==> config.mk <==
export PLATFORM = asap7
export DESIGN_NAME = thumb_fetch_unit
export DESIGN_NICKNAME = d
export VERILOG_FILES = /design/src/rtl/thumb_fetch_unit.sv
export SDC_FILE = /design/constraint.sdc
export NUM_CORES = 1
export LEC_CHECK = 0
export BUFFER_PORTS_ARGS = -buffer_cell BUFx3_ASAP7_75t_R
export CORE_MARGIN = 1.2
export CORE_UTILIZATION = 46
export CORNER = BC
export CTS_CLUSTER_SIZE = 14
export DETAILED_ROUTE_END_ITERATION = 7
export GPL_TIMING_DRIVEN = 0
export HOLD_SLACK_MARGIN = 2.0
export MAX_ROUTING_LAYER = M5
export PLACE_DENSITY = 0.72
export SYNTH_ARGS = -nofsm -noshare
export SYNTH_HDL_FRONTEND = slang
export SYNTH_SLANG_ARGS = --single-unit
==> constraint.sdc <==
# times in ps, capacitances in fF
create_clock -name clk -period 263 [get_ports clk]
set_clock_uncertainty 5 [all_clocks]
set_input_delay 26.3 -clock clk [delete_from_list [all_inputs] [get_ports clk]]
set_output_delay 26.3 -clock clk [all_outputs]
set_load 1 [all_outputs]
==> src/rtl/thumb_fetch_unit.sv <==
// thumb_fetch_unit: dual-bank ROM fetch front end feeding a 2-slot issue buffer for a dual-issue Thumb decoder
module thumb_fetch_unit #(
  parameter int ADDR_W   = 14,
  parameter int PROG_LEN = 5,
  parameter int RESET_PC = 0
) (
  input  logic              clk,
  input  logic              rst,
  output logic [ADDR_W-1:0] rom_addr,
  output logic              rom_pc_1,
  output logic              rom_sel_mem_1,
  output logic [1:0]        rom_sel_mem_0,
  input  logic [15:0]       rom_ir_0,
  input  logic [15:0]       rom_ir_1,
  output logic              dec_valid_0,
  output logic              dec_valid_1,
  output logic [15:0]       dec_instr_0,
  output logic [15:0]       dec_instr_1,
  output logic [ADDR_W:0]   dec_pc_0,
  output logic              dec_wide_0,
  input  logic [1:0]        dec_take,
  input  logic              br_valid,
  input  logic [ADDR_W:0]   br_target
);
  localparam int PW = ADDR_W + 1;
  localparam logic [PW-1:0] LEN = PW'(PROG_LEN);
  localparam logic [PW-1:0] ONE = PW'(1);
  typedef enum logic [1:0] {S_FILL, S_RUN, S_END} state_t;
  state_t state_q, state_d;
  logic [PW-1:0] fpc_q, fpc_d, pc0_q, pc0_d, fpc1;
  logic [15:0] i0_q, i0_d, i1_q, i1_d;
  logic v0_q, v0_d, v1_q, v1_d, dv0_q, dv0_d, wide_q, wide_d;
  logic [1:0] cnt, tk_raw, tk;
  logic ok0, ok1, run, refill, shift;
  function automatic logic is_pfx(input logic [15:0] h);
    return h[15:13] == 3'b111 && h[12:11] != 2'b00;
  endfunction
  assign rom_addr      = fpc_q[ADDR_W:1];
  assign rom_pc_1      = fpc_q[0];
  assign rom_sel_mem_1 = ~fpc_q[0];
  assign rom_sel_mem_0 = {fpc_q[0], 1'b0};
  assign dec_valid_0   = dv0_q;
  assign dec_valid_1   = v1_q;
  assign dec_instr_0   = i0_q;
  assign dec_instr_1   = i1_q;
  assign dec_pc_0      = pc0_q;
  assign dec_wide_0    = wide_q;
  // A prefix waiting on its suffix is not issuable, so it counts as nothing consumable
  assign cnt    = dv0_q ? (v1_q ? 2'd2 : 2'd1) : 2'd0;
  assign tk_raw = dec_take > cnt ? cnt : dec_take;
  assign tk     = (wide_q && tk_raw == 2'd1) ? 2'd0 : tk_raw;
  assign fpc1   = fpc_q + ONE;
  assign ok0    = fpc_q < LEN;
  assign ok1    = ok0 && fpc1 < LEN;
  assign run    = state_q == S_RUN;
  assign refill = state_q == S_FILL || (run && tk != 2'd0 && tk == cnt);
  assign shift  = tk == 2'd1 && cnt == 2'd2;
  always_comb begin
    state_d = state_q;
    fpc_d   = fpc_q;
    pc0_d   = pc0_q;
    i0_d    = i0_q;
    i1_d    = i1_q;
    v0_d    = v0_q;
    v1_d    = v1_q;
    if (refill) begin
      i0_d  = rom_ir_0;
      i1_d  = rom_ir_1;
      v0_d  = ok0;
      v1_d  = ok1;
      pc0_d = fpc_q;
      fpc_d = fpc_q + PW'(ok0) + PW'(ok1);
    end else if (shift) begin
      i0_d  = i1_q;
      v0_d  = 1'b1;
      pc0_d = pc0_q + ONE;
      i1_d  = rom_ir_0;
      v1_d  = run && ok0;
      fpc_d = fpc_q + PW'(run && ok0);
    end else if (tk != 2'd0) begin
      v0_d = 1'b0;
      v1_d = 1'b0;
    end
    if (state_q != S_END) state_d = fpc_d >= LEN ? S_END : S_RUN;
    if (br_valid) begin
      v0_d    = 1'b0;
      v1_d    = 1'b0;
      fpc_d   = br_target;
      state_d = br_target >= LEN ? S_END : S_FILL;
    end
    dv0_d  = v0_d && (!is_pfx(i0_d) || v1_d);
    wide_d = v0_d && is_pfx(i0_d) && v1_d;
  end
  always_ff @(posedge clk) begin
    if (rst) begin
      state_q <= S_FILL;
      fpc_q   <= PW'(RESET_PC);
      pc0_q   <= '0;
      i0_q    <= '0;
      i1_q    <= '0;
      v0_q    <= 1'b0;
      v1_q    <= 1'b0;
      dv0_q   <= 1'b0;
      wide_q  <= 1'b0;
    end else begin
      state_q <= state_d;
      fpc_q   <= fpc_d;
      pc0_q   <= pc0_d;
      i0_q    <= i0_d;
      i1_q    <= i1_d;
      v0_q    <= v0_d;
      v1_q    <= v1_d;
      dv0_q   <= dv0_d;
      wide_q  <= wide_d;
    end
  end
endmodule

# After elaboration in Yosys (flattened, before gate mapping)
# Index checks and enable logic that the tools add are counted.
# totals
word_cells	71
regBits	68
output_inout_bits	68
inputBits	52
# classes
n_mux	25
bitwise	1
order_cmp	5
n_eq_ne	7
add_sub_neg	5
n_reduce_logical	18
# ops
cell	n
2-to-1 mux 15 bit	5
2-to-1 mux 16 bit	4
adder 15 x 1 -> 15 bit	3
adder 15 x 1 -> 15 bit, second input constant	2
greater-or-equal comparator 15 x 3 -> 1 bit, second input constant	2
< comparator 15 x 3 -> 1 bit, second input constant	2
2-to-1 mux 2 bit	8
logical AND 1 bit	10
2-to-1 mux 1 bit	8
nonzero test 2 bit	4
== test 2 x 1 -> 1 bit, second input constant	3
== test 3 bit, second input constant	1
== test 2 bit	1
== test 2 bit, second input constant	1
greater-than comparator 2 bit	1
logical NOT 2 bit	1
logical OR 1 bit	2
inequality test 2 bit, second input constant	1
logical NOT 1 bit	1
inverter 1 bit	1

# Longest topological paths before layout
# Gate-level depths: netlist of run 1.
# depth
depth_word	17
mapped_depth	9
depth_no_buf	7

# Worst setup path after synthesis of run 1
# Ideal clock, no wire load.
# synth_path
path_type	reg2reg
from	register fpc_q[2]
to	register fpc_q[1]
required_ps	247.9
period_less_slack_ps	253.1
path_slack_ps	9.9
n_path_buf	1
arrival_time_ps	238.0
stages_incl_launch_ff	9
setup_time_ps	10.1
cell_sequence	DFFHQNx1 -> OR5x1 -> BUFx6f -> OR3x2 -> XNOR2x1 -> OR5x1 -> AND3x1 -> OR3x1 -> OA211x2
# synth_between
elab_chain_cells	6
word_cells_on_any_way	11
classes_between	add/sub: 4; order compare: 2; mux: 3; reduce/logical: 2
# synth_rtl
item	line_no	text
start: declaration	30	logic [PW-1:0] fpc_q, fpc_d, pc0_q, pc0_d, fpc1;
start signal: assignment	97	fpc_q <= PW'(RESET_PC);
start signal: assignment	107	fpc_q <= fpc_d;
adder 15 x 1 -> 15 bit or < comparator 15 x 3 -> 1 bit (tied branches)	52, 53	
< comparator 15 x 3 -> 1 bit or logical AND 1 bit (tied branches)	54, 79	
logical AND 1 bit or adder 15 x 1 -> 15 bit (tied branches)	54, 79	
adder 15 x 1 -> 15 bit or 2-to-1 mux 15 bit (tied branches)	72, 73	
2-to-1 mux 15 bit (*)	66	if (refill) begin
2-to-1 mux 15 bit (*)	85	if (br_valid) begin
# Every way passes the cells marked *; elsewhere a longest branch is shown, timed or not.
# A chain may end at the register's enable or synchronous reset.

# Final worst setup path of run 1
# Ends and elaborated chain as after synthesis.

==> results of run 1 <==
==> what timing repair did <==
item                                   CTS  global route
endpoints found under the hold margin   52             2
setup endpoints to repair                0             2
resized for setup                        0             1
hold buffers                            48             2
==> Yosys cell counts (all sizes together) <==
| cell | instances | area share, % |
|---|---|---|
| XNOR2 | 9 | 2.5 |
| AND3 | 10 | 1.5 |
| OR2 | 7 | 1.1 |
| OR3 | 13 | 2.0 |
| DFFHQN | 68 | 34 |
| OA21 | 19 | 3.3 |
| TIELO | 1 | 0.075 |
| INV | 88 | 6.7 |
| AOI21 | 5 | 1.0 |
| AO211 | 1 | 0.40 |
| OR4 | 1 | 0.18 |
| NAND3 | 2 | 0.55 |
| OA211 | 64 | 13 |
| AND5 | 5 | 1.0 |
| OAI21 | 8 | 1.6 |
| OR5 | 10 | 2.0 |
| AO22 | 3 | 0.68 |
| NAND2 | 55 | 8.3 |
| AO221 | 2 | 0.50 |
| AND4 | 7 | 1.2 |
| AO21 | 34 | 5.1 |
| AOI211 | 1 | 0.30 |
| OA22 | 1 | 0.25 |
| NOR2 | 11 | 1.7 |
| AND2 | 37 | 5.6 |
| AOI221 | 1 | 0.35 |
| BUF | 36 | 5.0 |
==> cells by family after synthesis <==
logic type	share of synthesized area, %
AND/OR/NAND/NOR	25.1
AO/OA/AOI/OAI	26.4
buffers and inverters	11.7
flip-flops	34.2
XOR/XNOR	2.51
other	0.0754
==> how the worst max path moves through the flow <==
stage | endpoint | slack [ps] | depth (start not counted)
floorplan | fpc_q[1] | 10 | 8
finish | fpc_q[1] | 6 | 8
global route | dec_wide_0 | 0.5 | 8
global placement | fpc_q[1] | 1 | 8
CTS | dec_wide_0 | 6 | 8
detailed placement | fpc_q[1] | 0.2 | 8
==> flip-flops by register name (all words and copies together), names as in the netlist <==
register,cells
dec_pc_0,15
dec_valid_0,1
dec_wide_0,1
dec_instr_0,16
v0_q,1
dec_valid_1,1
dec_instr_1,16
state_q,2
fpc_q,15
==> where the power goes <==
group	switching, uW	leakage, uW	internal [uW]
combinational	99.5	0.0368	139
clock	148	0.00186	208
sequential	19.7	0.0110	414
==> worst reg2reg max path, stage delays in order, from the launching register on <==
cell      delay (ps)
DFFHQNx2          53
OR5x1             37
BUFx6f            17
OR3x2             29
XNOR2x1           17
OR5x1             38
AND3x1            17
OR3x1             19
OA211x2           26
==> cell usage in the layout (no fill, tap or decap), types with 2 or more instances in the layout <==
cell / instances
BUFx4: 9
BUFx3: 117
OR2x2: 7
AND2x2: 37
DFFHQNx1: 67
AO21x1: 34
AND4x1: 7
OA21x2: 19
BUFx2: 81
NAND3x1: 2
AND3x1: 10
NOR2x1: 11
AO22x1: 3
OR3x1: 11
BUFx12: 2
NAND2x1: 55
AO221x1: 2
BUFx6f: 2
AND5x1: 5
OR3x2: 2
AOI21x1: 5
OAI21x1: 8
INVx1: 87
XNOR2x2: 8
OR5x1: 10
OA211x2: 64
BUFx4f: 5
==> cell type report <==
class | count | area (um2) | area share [%]
Clock inverter | 1 | 0.0729 | 0.0954
Clock buffer | 15 | 2.13 | 2.79
Buffer | 36 | 2.92 | 3.82
Tie cell | 1 | 0.0437 | 0.0573
Tap cell | 82 | 2.39 | 3.13
Inverter | 88 | 3.86 | 5.06
Sequential cell | 68 | 19.8 | 26.0
Timing Repair Buffer | 166 | 13.8 | 18.1
Multi-Input combinational cell | 306 | 31.3 | 41.0
==> stage by stage <==
step                util [%]  area (um2)
finish                  61.7        76.4
global route            61.7        76.4
CTS                     61.6        76.2
detailed placement      57.0        70.5
global placement        57.0        70.5
floorplan                  -        58.0
==> layer usage <==
layer	vias up	part of all wire (%)	GRT usage, %
M1	2027	-	-
M2	2686	38	21.1
M3	302	47	19.8
M4	64	9.6	2.70
M5	0	4.4	3.29
M6	0	0	-
M7	-	0	-
==> flow_summary.json, run 1 <==
{
  "outcome": "finished, final reports clean",
  "hold_class": "input pin to register",
  "endpoint_kind": "register",
  "initial_core_util_pct": 46.9,
  "grt_pass1_wl_um": 2280,
  "ant_nets": 0,
  "clock-sinks": 68,
  "synth.distinct_cells": 33,
  "startpoint_type": "register",
  "r2r_end": "fpc_q[1]",
  "path_cells": "OR5x1 > BUFx6f > OR3x2 > XNOR2x1 > OR5x1 > AND3x1 > OR3x1 > OA211x2",
  "rsz0062_at_grt": "false",
  "hold_path_end": "dec_valid_1",
  "layout-drive-gt1-share_pct": 52.7,
  "finalSetupViolations": 0,
  "vias": 5079,
  "wirelength_m2_um": 566,
  "stdcell_count": 763,
  "clockBufferDepth": 2,
  "powerDensity_nw_per_um2": 13500,
  "insertedDiodeCount": 0,
  "path_class": "register to register",
  "cts-htree-levels": 3,
  "core_area_um2": 124,
  "crit_top_cell": "OR5x1",
  "synth-seq-area-share_pct": 34.2,
  "postCtsSetupBuffers": 0,
  "dp_cells": 697,
  "die_h_um": 13.6,
  "avgViaCountPerCell": 6.66,
  "finalWirelength_um": 1470,
  "startpoint": "fpc_q[2]",
  "syn_inst": 499,
  "power_leakage_uw": 0.0497,
  "reg2reg_setup_slack_ps": 6,
  "fin_setup_tns_ps": 0,
  "dieWidth_um": 13.6,
  "synth-seq-cells": 68,
  "cp.arrival_ps": 300,
  "r2r_start": "fpc_q[2]",
  "clock_latency_ps": 47,
  "fmax_ghz": 3.90,
  "die_area_um2": 186,
  "grt_pass1_vias": 4957,
  "max_stage_delay_ps": 53,
  "max_slew_margin_pct": 78.2,
  "dr_wl_m4_um": 141,
  "min_from": "rst",
  "hpwlAfterDp_um": 1150,
  "syn_area_um2": 58.0,
  "finalWeightedCongestion": 0.623,
  "ys_warn_count": 1,
  "port_buffers": 116,
  "cp_slowest_cell": "DFFHQNx2",
  "irDropWorstVdd_uv": 7510,
  "crit_buf_inv": 1,
  "nFillCells": 695,
  "worst_slew_pin_slew_ps": 69.8,
  "synth_nets": 551,
  "drt_iter0_drc": 97,
  "track_usage_pct": 12.6,
  "finalCritPeriodShare_pct": 97.5,
  "worstPathRequired_ps": 306,
  "power_uw": 1030,
  "cts_tree": "built",
  "syn-mean-instance-area_um2": 0.116,
  "cts_buffers": 9,
  "cts-root-buf": "BUFx4",
  "grt_max_degree": 12,
  "reg2regPathDepth": 8,
  "dp_slack_ps": 0.172,
  "ios": 120,
  "overflow": 0,
  "rows": 41,
  "worst_slack_ps": 6.45,
  "critPathMaxFanout": 7,
  "slew_viol_final": 0,
  "syn_to_final_growth_pct": 31.7,
  "maxCapViolCount": 0,
  "nets": 728,
  "whs_path_depth": 3,
  "drc": 0,
  "crit_family": "simple AND/OR/NAND/NOR gates",
  "period_minus_slack_ps": 257,
  "hold_viol_final": 0,
  "drt_first_pass_iters": 3,
  "wl_per_cell_um": 1.93,
  "clk_pin_slew_worst_paths_ps": 18,
  "dr_wl_m3_um": 697,
  "hold_slack_ps": 3.80
}
(Power assumes the default switching activity.)
==> run 2: changes to the inputs <==
CELL_PAD_IN_SITES_DETAIL_PLACEMENT = 1   (was default)
CELL_PAD_IN_SITES_GLOBAL_PLACEMENT = 1   (was default)
CORE_UTILIZATION = 41   (was 46)
PLACE_DENSITY = default   (was 0.72)
PLACE_DENSITY_LB_ADDON = 0.1   (was default)
==> run 2 against run 1 <==
Net effect: via count grew 2.3%; maximum frequency shrank 0.51%; total power shrank 2.7%; routed wire length grew 14%; core utilization shrank 5.6 points; clock power shrank 9.6%; first-iteration DRC count grew 6.2%; register-to-register slack is essentially flat; hold slack gained 1.2 ps; critical path type unchanged; highest routed layer unchanged.
==> flow_summary.json, run 2 (same netlist as run 1, synthesis figures left out) <==
{
  "outcome": "finished, final reports clean",
  "clockBufferDepth": 2,
  "reg2regPathDepth": 8,
  "core_area_um2": 137,
  "ant_nets": 0,
  "overflow": 0,
  "max_slew_margin_pct": 78.2,
  "grt_max_degree": 12,
  "track_usage_pct": 12.8,
  "die_h_um": 14.3,
  "wl_per_cell_um": 2.16,
  "die_area_um2": 204,
  "dp_cells": 701,
  "hold_class": "input pin to register",
  "startpoint": "fpc_q[2]",
  "port_buffers": 116,
  "initial_core_util_pct": 42.2,
  "period_minus_slack_ps": 258,
  "cts-htree-levels": 3,
  "mostFrequentLayoutCell": "BUFx3",
  "startpoint_type": "register",
  "hold_viol_final": 0,
  "layout-drive-gt1-share_pct": 53.6,
  "finalCritPeriodShare_pct": 98.0,
  "reg2reg_setup_slack_ps": 5,
  "ios": 120,
  "irDropWorstVdd_uv": 5540,
  "maxCapViolCount": 0,
  "cts-root-buf": "BUFx4",
  "cts_buffers": 9,
  "rsz0062_at_grt": "false",
  "r2r_start": "fpc_q[2]",
  "hpwlAfterDp_um": 1250,
  "rows": 43,
  "clk_pin_slew_worst_paths_ps": 19,
  "dieWidth_um": 14.3,
  "power_uw": 1000,
  "path_class": "register to register",
  "finalWirelength_um": 1680,
  "cp.arrival_ps": 300,
  "stdcell_count": 778,
  "critPathMaxFanout": 7,
  "avgViaCountPerCell": 6.68,
  "cts_tree": "built",
  "fin_setup_tns_ps": 0,
  "clock_latency_ps": 48,
  "slew_viol_final": 0,
  "finalSetupViolations": 0,
  "grt_pass1_wl_um": 2570,
  "worst_slew_pin_slew_ps": 69.7,
  "fmax_ghz": 3.88,
  "powerDensity_nw_per_um2": 13000,
  "grt_pass1_vias": 5050,
  "worstPathRequired_ps": 305,
  "postCtsSetupBuffers": 0,
  "power_leakage_uw": 0.0500,
  "finalWeightedCongestion": 0.621,
  "drt_iter0_drc": 103,
  "crit_end": "fpc_q[1]",
  "clock-sinks": 68,
  "endpoint_kind": "register",
  "most-common-layout-cells": "BUFx3 (117), BUFx2 (92), INVx1 (87), DFFHQNx1 (67), OA211x2 (64)",
  "insertedDiodeCount": 0,
  "drc": 0,
  "utilization_pct": 56.1,
  "vias": 5196,
  "drt_first_pass_iters": 4,
  "syn_to_final_growth_pct": 32.9,
  "r2r_end": "fpc_q[1]",
  "nets": 739
}
[run 2: cell types whose count changed in the layout (fill, tap and decap cells not counted), sizes merged]
cell / previous run / this run
BUF: 217 / 227
INV: 89 / 90
[run 2: report_power, final]
part / internal, uW / leakage, uW / switching [uW]
sequential: 414 / 0.0110 / 20.0
clock: 176 / 0.00160 / 146
combinational: 141 / 0.0373 / 103
[run 2: per-layer routing]
metal  part of all wire, %  routed length [um]  track usage [%]
M5                     5.8                  98             4.23
M6                       0                   0                -
M3                      48                 815             19.8
M7                       0                   0                -
M2                      39                 659             21.0
M4                     6.4                 108             2.70
[run 2: worst max-delay path, stage by stage (launching register included)]
cell	delay, ps
DFFHQNx2	52
OR5x1	37
BUFx6f	17
OR3x2	27
XNOR2x1	18
OR5x1	39
AND3x1	16
OR3x1	19
OA211x2	26
[run 2: worst min-delay path by stage]
stage,from,slack [ps],cells after the start,end
after floorplan,br_target[0],24,2,fpc_q[0]
after global placement,br_valid,36,2,dec_valid_0
after detailed placement,br_valid,36,2,dec_valid_0
after CTS,rst,2,3,dec_pc_0[1]
after global routing,rom_ir_1[15],2,3,dec_instr_1[15]
final,rom_ir_1[15],5,3,dec_instr_1[15]
[run 2: final cells by class]
| class | instances | area (um2) |
|---|---|---|
| multi-input combinational | 306 | 31.4 |
| buffer | 36 | 2.92 |
| tie | 1 | 0.0437 |
| tap | 86 | 2.51 |
| timing repair buffer | 177 | 14.6 |
| sequential | 68 | 19.8 |
| inverter | 88 | 3.86 |
| fill | 1099 | 60.2 |
| clock inverter | 2 | 0.146 |
| clock buffer | 14 | 1.81 |
[run 2: timing repair]
item,CTS,global route
setup endpoints to repair,0,2
endpoints found under the hold margin,52,13
hold buffers,48,13
resized for setup,0,2
[run 2: stage by stage]
step	area, um2	hold slack, ps	setup WS [ps]
after floorplan	58.0	24.3	9.89
after global placement	70.7	35.7	0.330
after detailed placement	70.7	35.8	0.0614
after CTS	76.1	2.08	4.95
after global routing	77.1	1.72	0.590
final	77.1	4.99	5.14
==> run 3: changes to the inputs <==
CORE_UTILIZATION = 44   (was 41)
clock period = 300 ps   (was 263 ps; I/O delays follow)
==> run 3 against run 2 <==
Net effect: design area fell by 2.4%; setup slack improved by 35 ps; non-clock buffer count down 18; die area is 5.7% lower; maximum frequency decreased by 0.59%; largest power group unchanged; sequential cell count is the same; via count down 1.0%; hold slack worse by 1.4 ps; core utilization grew 3.5 points; routed wire length down 3.5%.
==> flow_summary.json, run 3 (same netlist as run 1, synthesis figures left out) <==
{
  "most-common-layout-cells": "BUFx3 (117), INVx1 (87), BUFx2 (76), DFFHQNx1 (68), OA211x2 (64)",
  "swShare_pct": 27.4,
  "cts_buffers": 9,
  "nets": 721,
  "grt_pass1_vias": 4997,
  "crit_family": "simple AND/OR/NAND/NOR gates",
  "overflow": 0,
  "avgViaCountPerCell": 6.81,
  "drt_iter0_drc": 62,
  "clockBufferDepth": 2,
  "crit_end": "dec_wide_0",
  "max_slew_margin_pct": 78.8,
  "cts-htree-levels": 3,
  "cp_slowest_cell": "DFFHQNx1",
  "worstPathRequired_ps": 334,
  "die_h_um": 13.9,
  "startpoint_type": "register",
  "maxCapViolCount": 0,
  "drc": 0,
  "r2r_start": "fpc_q[2]",
  "startpoint": "fpc_q[2]",
  "cts_tree": "built",
  "p_clk_share_pct": 28.7,
  "hold_class": "input pin to register",
  "worst_slack_ps": 40.6,
  "powerDensity_nw_per_um2": 11000,
  "p_seq_share_pct": 46.2,
  "finalSetupViolations": 0,
  "cp.arrival_ps": 293,
  "period_minus_slack_ps": 259,
  "hpwlAfterDp_um": 1240,
  "rows": 41,
  "ios": 120,
  "dieWidth_um": 13.9,
  "finalWirelength_um": 1620,
  "postPlaceCellArea_um2": 70.5,
  "utilization_pct": 59.6,
  "mostFrequentLayoutCell": "BUFx3",
  "wirelength_m2_um": 658,
  "path_cells": "OR5x1 > BUFx6f > OR3x2 > XNOR2x1 > OR5x1 > AO21x1 > INVx1 > AND3x1",
  "max_stage_delay_ps": 52,
  "p_comb_share_pct": 25.2,
  "dp_slack_ps": 36.2,
  "worst_slew_pin_slew_ps": 67.7,
  "clock-sinks": 68,
  "ant_nets": 0,
  "wl_per_cell_um": 2.15,
  "crit_buf_inv": 2,
  "finalCritPeriodShare_pct": 86.5,
  "critPathMaxFanout": 7,
  "cts-root-buf": "BUFx4",
  "p_int_uw": 600,
  "reg2regPathDepth": 8,
  "initial_core_util_pct": 46.0,
  "r2r_end": "dec_wide_0",
  "reg2reg_setup_slack_ps": 41,
  "clock_latency_ps": 47,
  "drt_first_pass_iters": 4,
  "outcome": "finished, final reports clean",
  "dr_wl_m3_um": 757,
  "track_usage_pct": 13.2,
  "cp.depth": 8,
  "syn_to_final_growth_pct": 29.7,
  "postCtsSetupBuffers": 0,
  "layout-drive-gt1-share_pct": 52.0,
  "slew_viol_final": 0,
  "core_area_um2": 126,
  "crit_top_cell": "OR5x1",
  "power_leakage_uw": 0.0487,
  "die_area_um2": 193,
  "vias": 5143,
  "fin_setup_tns_ps": 0,
  "rsz0062_at_grt": "false",
  "irDropWorstVdd_uv": 3400,
  "port_buffers": 116,
  "insertedDiodeCount": 0,
  "endpoint_kind": "register",
  "grt_max_degree": 11,
  "hold_viol_final": 0,
  "power.switching_uw": 226,
  "finalWeightedCongestion": 0.669,
  "fmax_ghz": 3.86,
  "clk_pin_slew_worst_paths_ps": 16,
  "grt_pass1_wl_um": 2510,
  "path_class": "register to register",
  "dr_wl_m4_um": 124,
  "postLayoutCellArea_um2": 75.2
}
==> run 3: worst min path at each step <==
stage                  from        endpoint  depth (start not counted)
6_report        rom_ir_0[9]  dec_instr_0[9]                          3
5_1_grt         rom_ir_0[9]  dec_instr_0[9]                          3
4_1_cts        br_target[2]        fpc_q[2]                          3
3_5_place_dp       br_valid     dec_valid_0                          2
3_3_place_gp       br_valid     dec_valid_0                          2
2_1_floorplan  br_target[0]        fpc_q[0]                          2
==> run 3: power groups by stage <==
stage / Clock, uW / Combinational (uW) / Sequential (uW)
2_1_floorplan: 0 / 126 / 390
3_3_place_gp: 0 / 193 / 392
4_1_cts: 238 / 208 / 381
3_5_place_dp: 0 / 196 / 392
6_report: 237 / 208 / 381
5_1_grt: 248 / 218 / 382
==> run 3: through the flow <==
stage               power [uW]  hold WS, ps  std cells
finish                     825         3.63        755
global route               847         2.04        755
CTS                        827         2.26        751
detailed placement         588         40.0        697
global placement           585         39.5        697
floorplan                  516         28.0        499
==> run 3: what timing repair did <==
| action | CTS | global route |
|---|---|---|
| hold endpoints to repair | 44 | 4 |
| resized for setup | 0 | 0 |
| hold buffers | 39 | 4 |
==> run 3: routing by layer <==
metal | part of all wire, % | vias to the layer above | global-route usage (%)
M1 | - | 2012 | -
M2 | 41 | 2769 | 22.3
M3 | 47 | 284 | 20.1
M4 | 7.6 | 78 | 3.06
M5 | 5.1 | 0 | 3.92
M6 | 0 | 0 | -
M7 | 0 | - | -
==> run 3: area by class of cell <==
type	count	area [um2]
fillers	1042	50.9
multi-input cells	306	31.3
flip-flops and latches	68	19.8
repair buffers	159	13.3
inverters	88	3.86
plain buffers	36	2.92
well taps	82	2.39
clock buffers	14	1.49
clock inverters	1	0.0729
tie cells	1	0.0437
==> run 3: worst min-delay path, stage by stage <==
cell and delay [ps]:
BUFx3 11, AO21x1 14, AND2x2 13
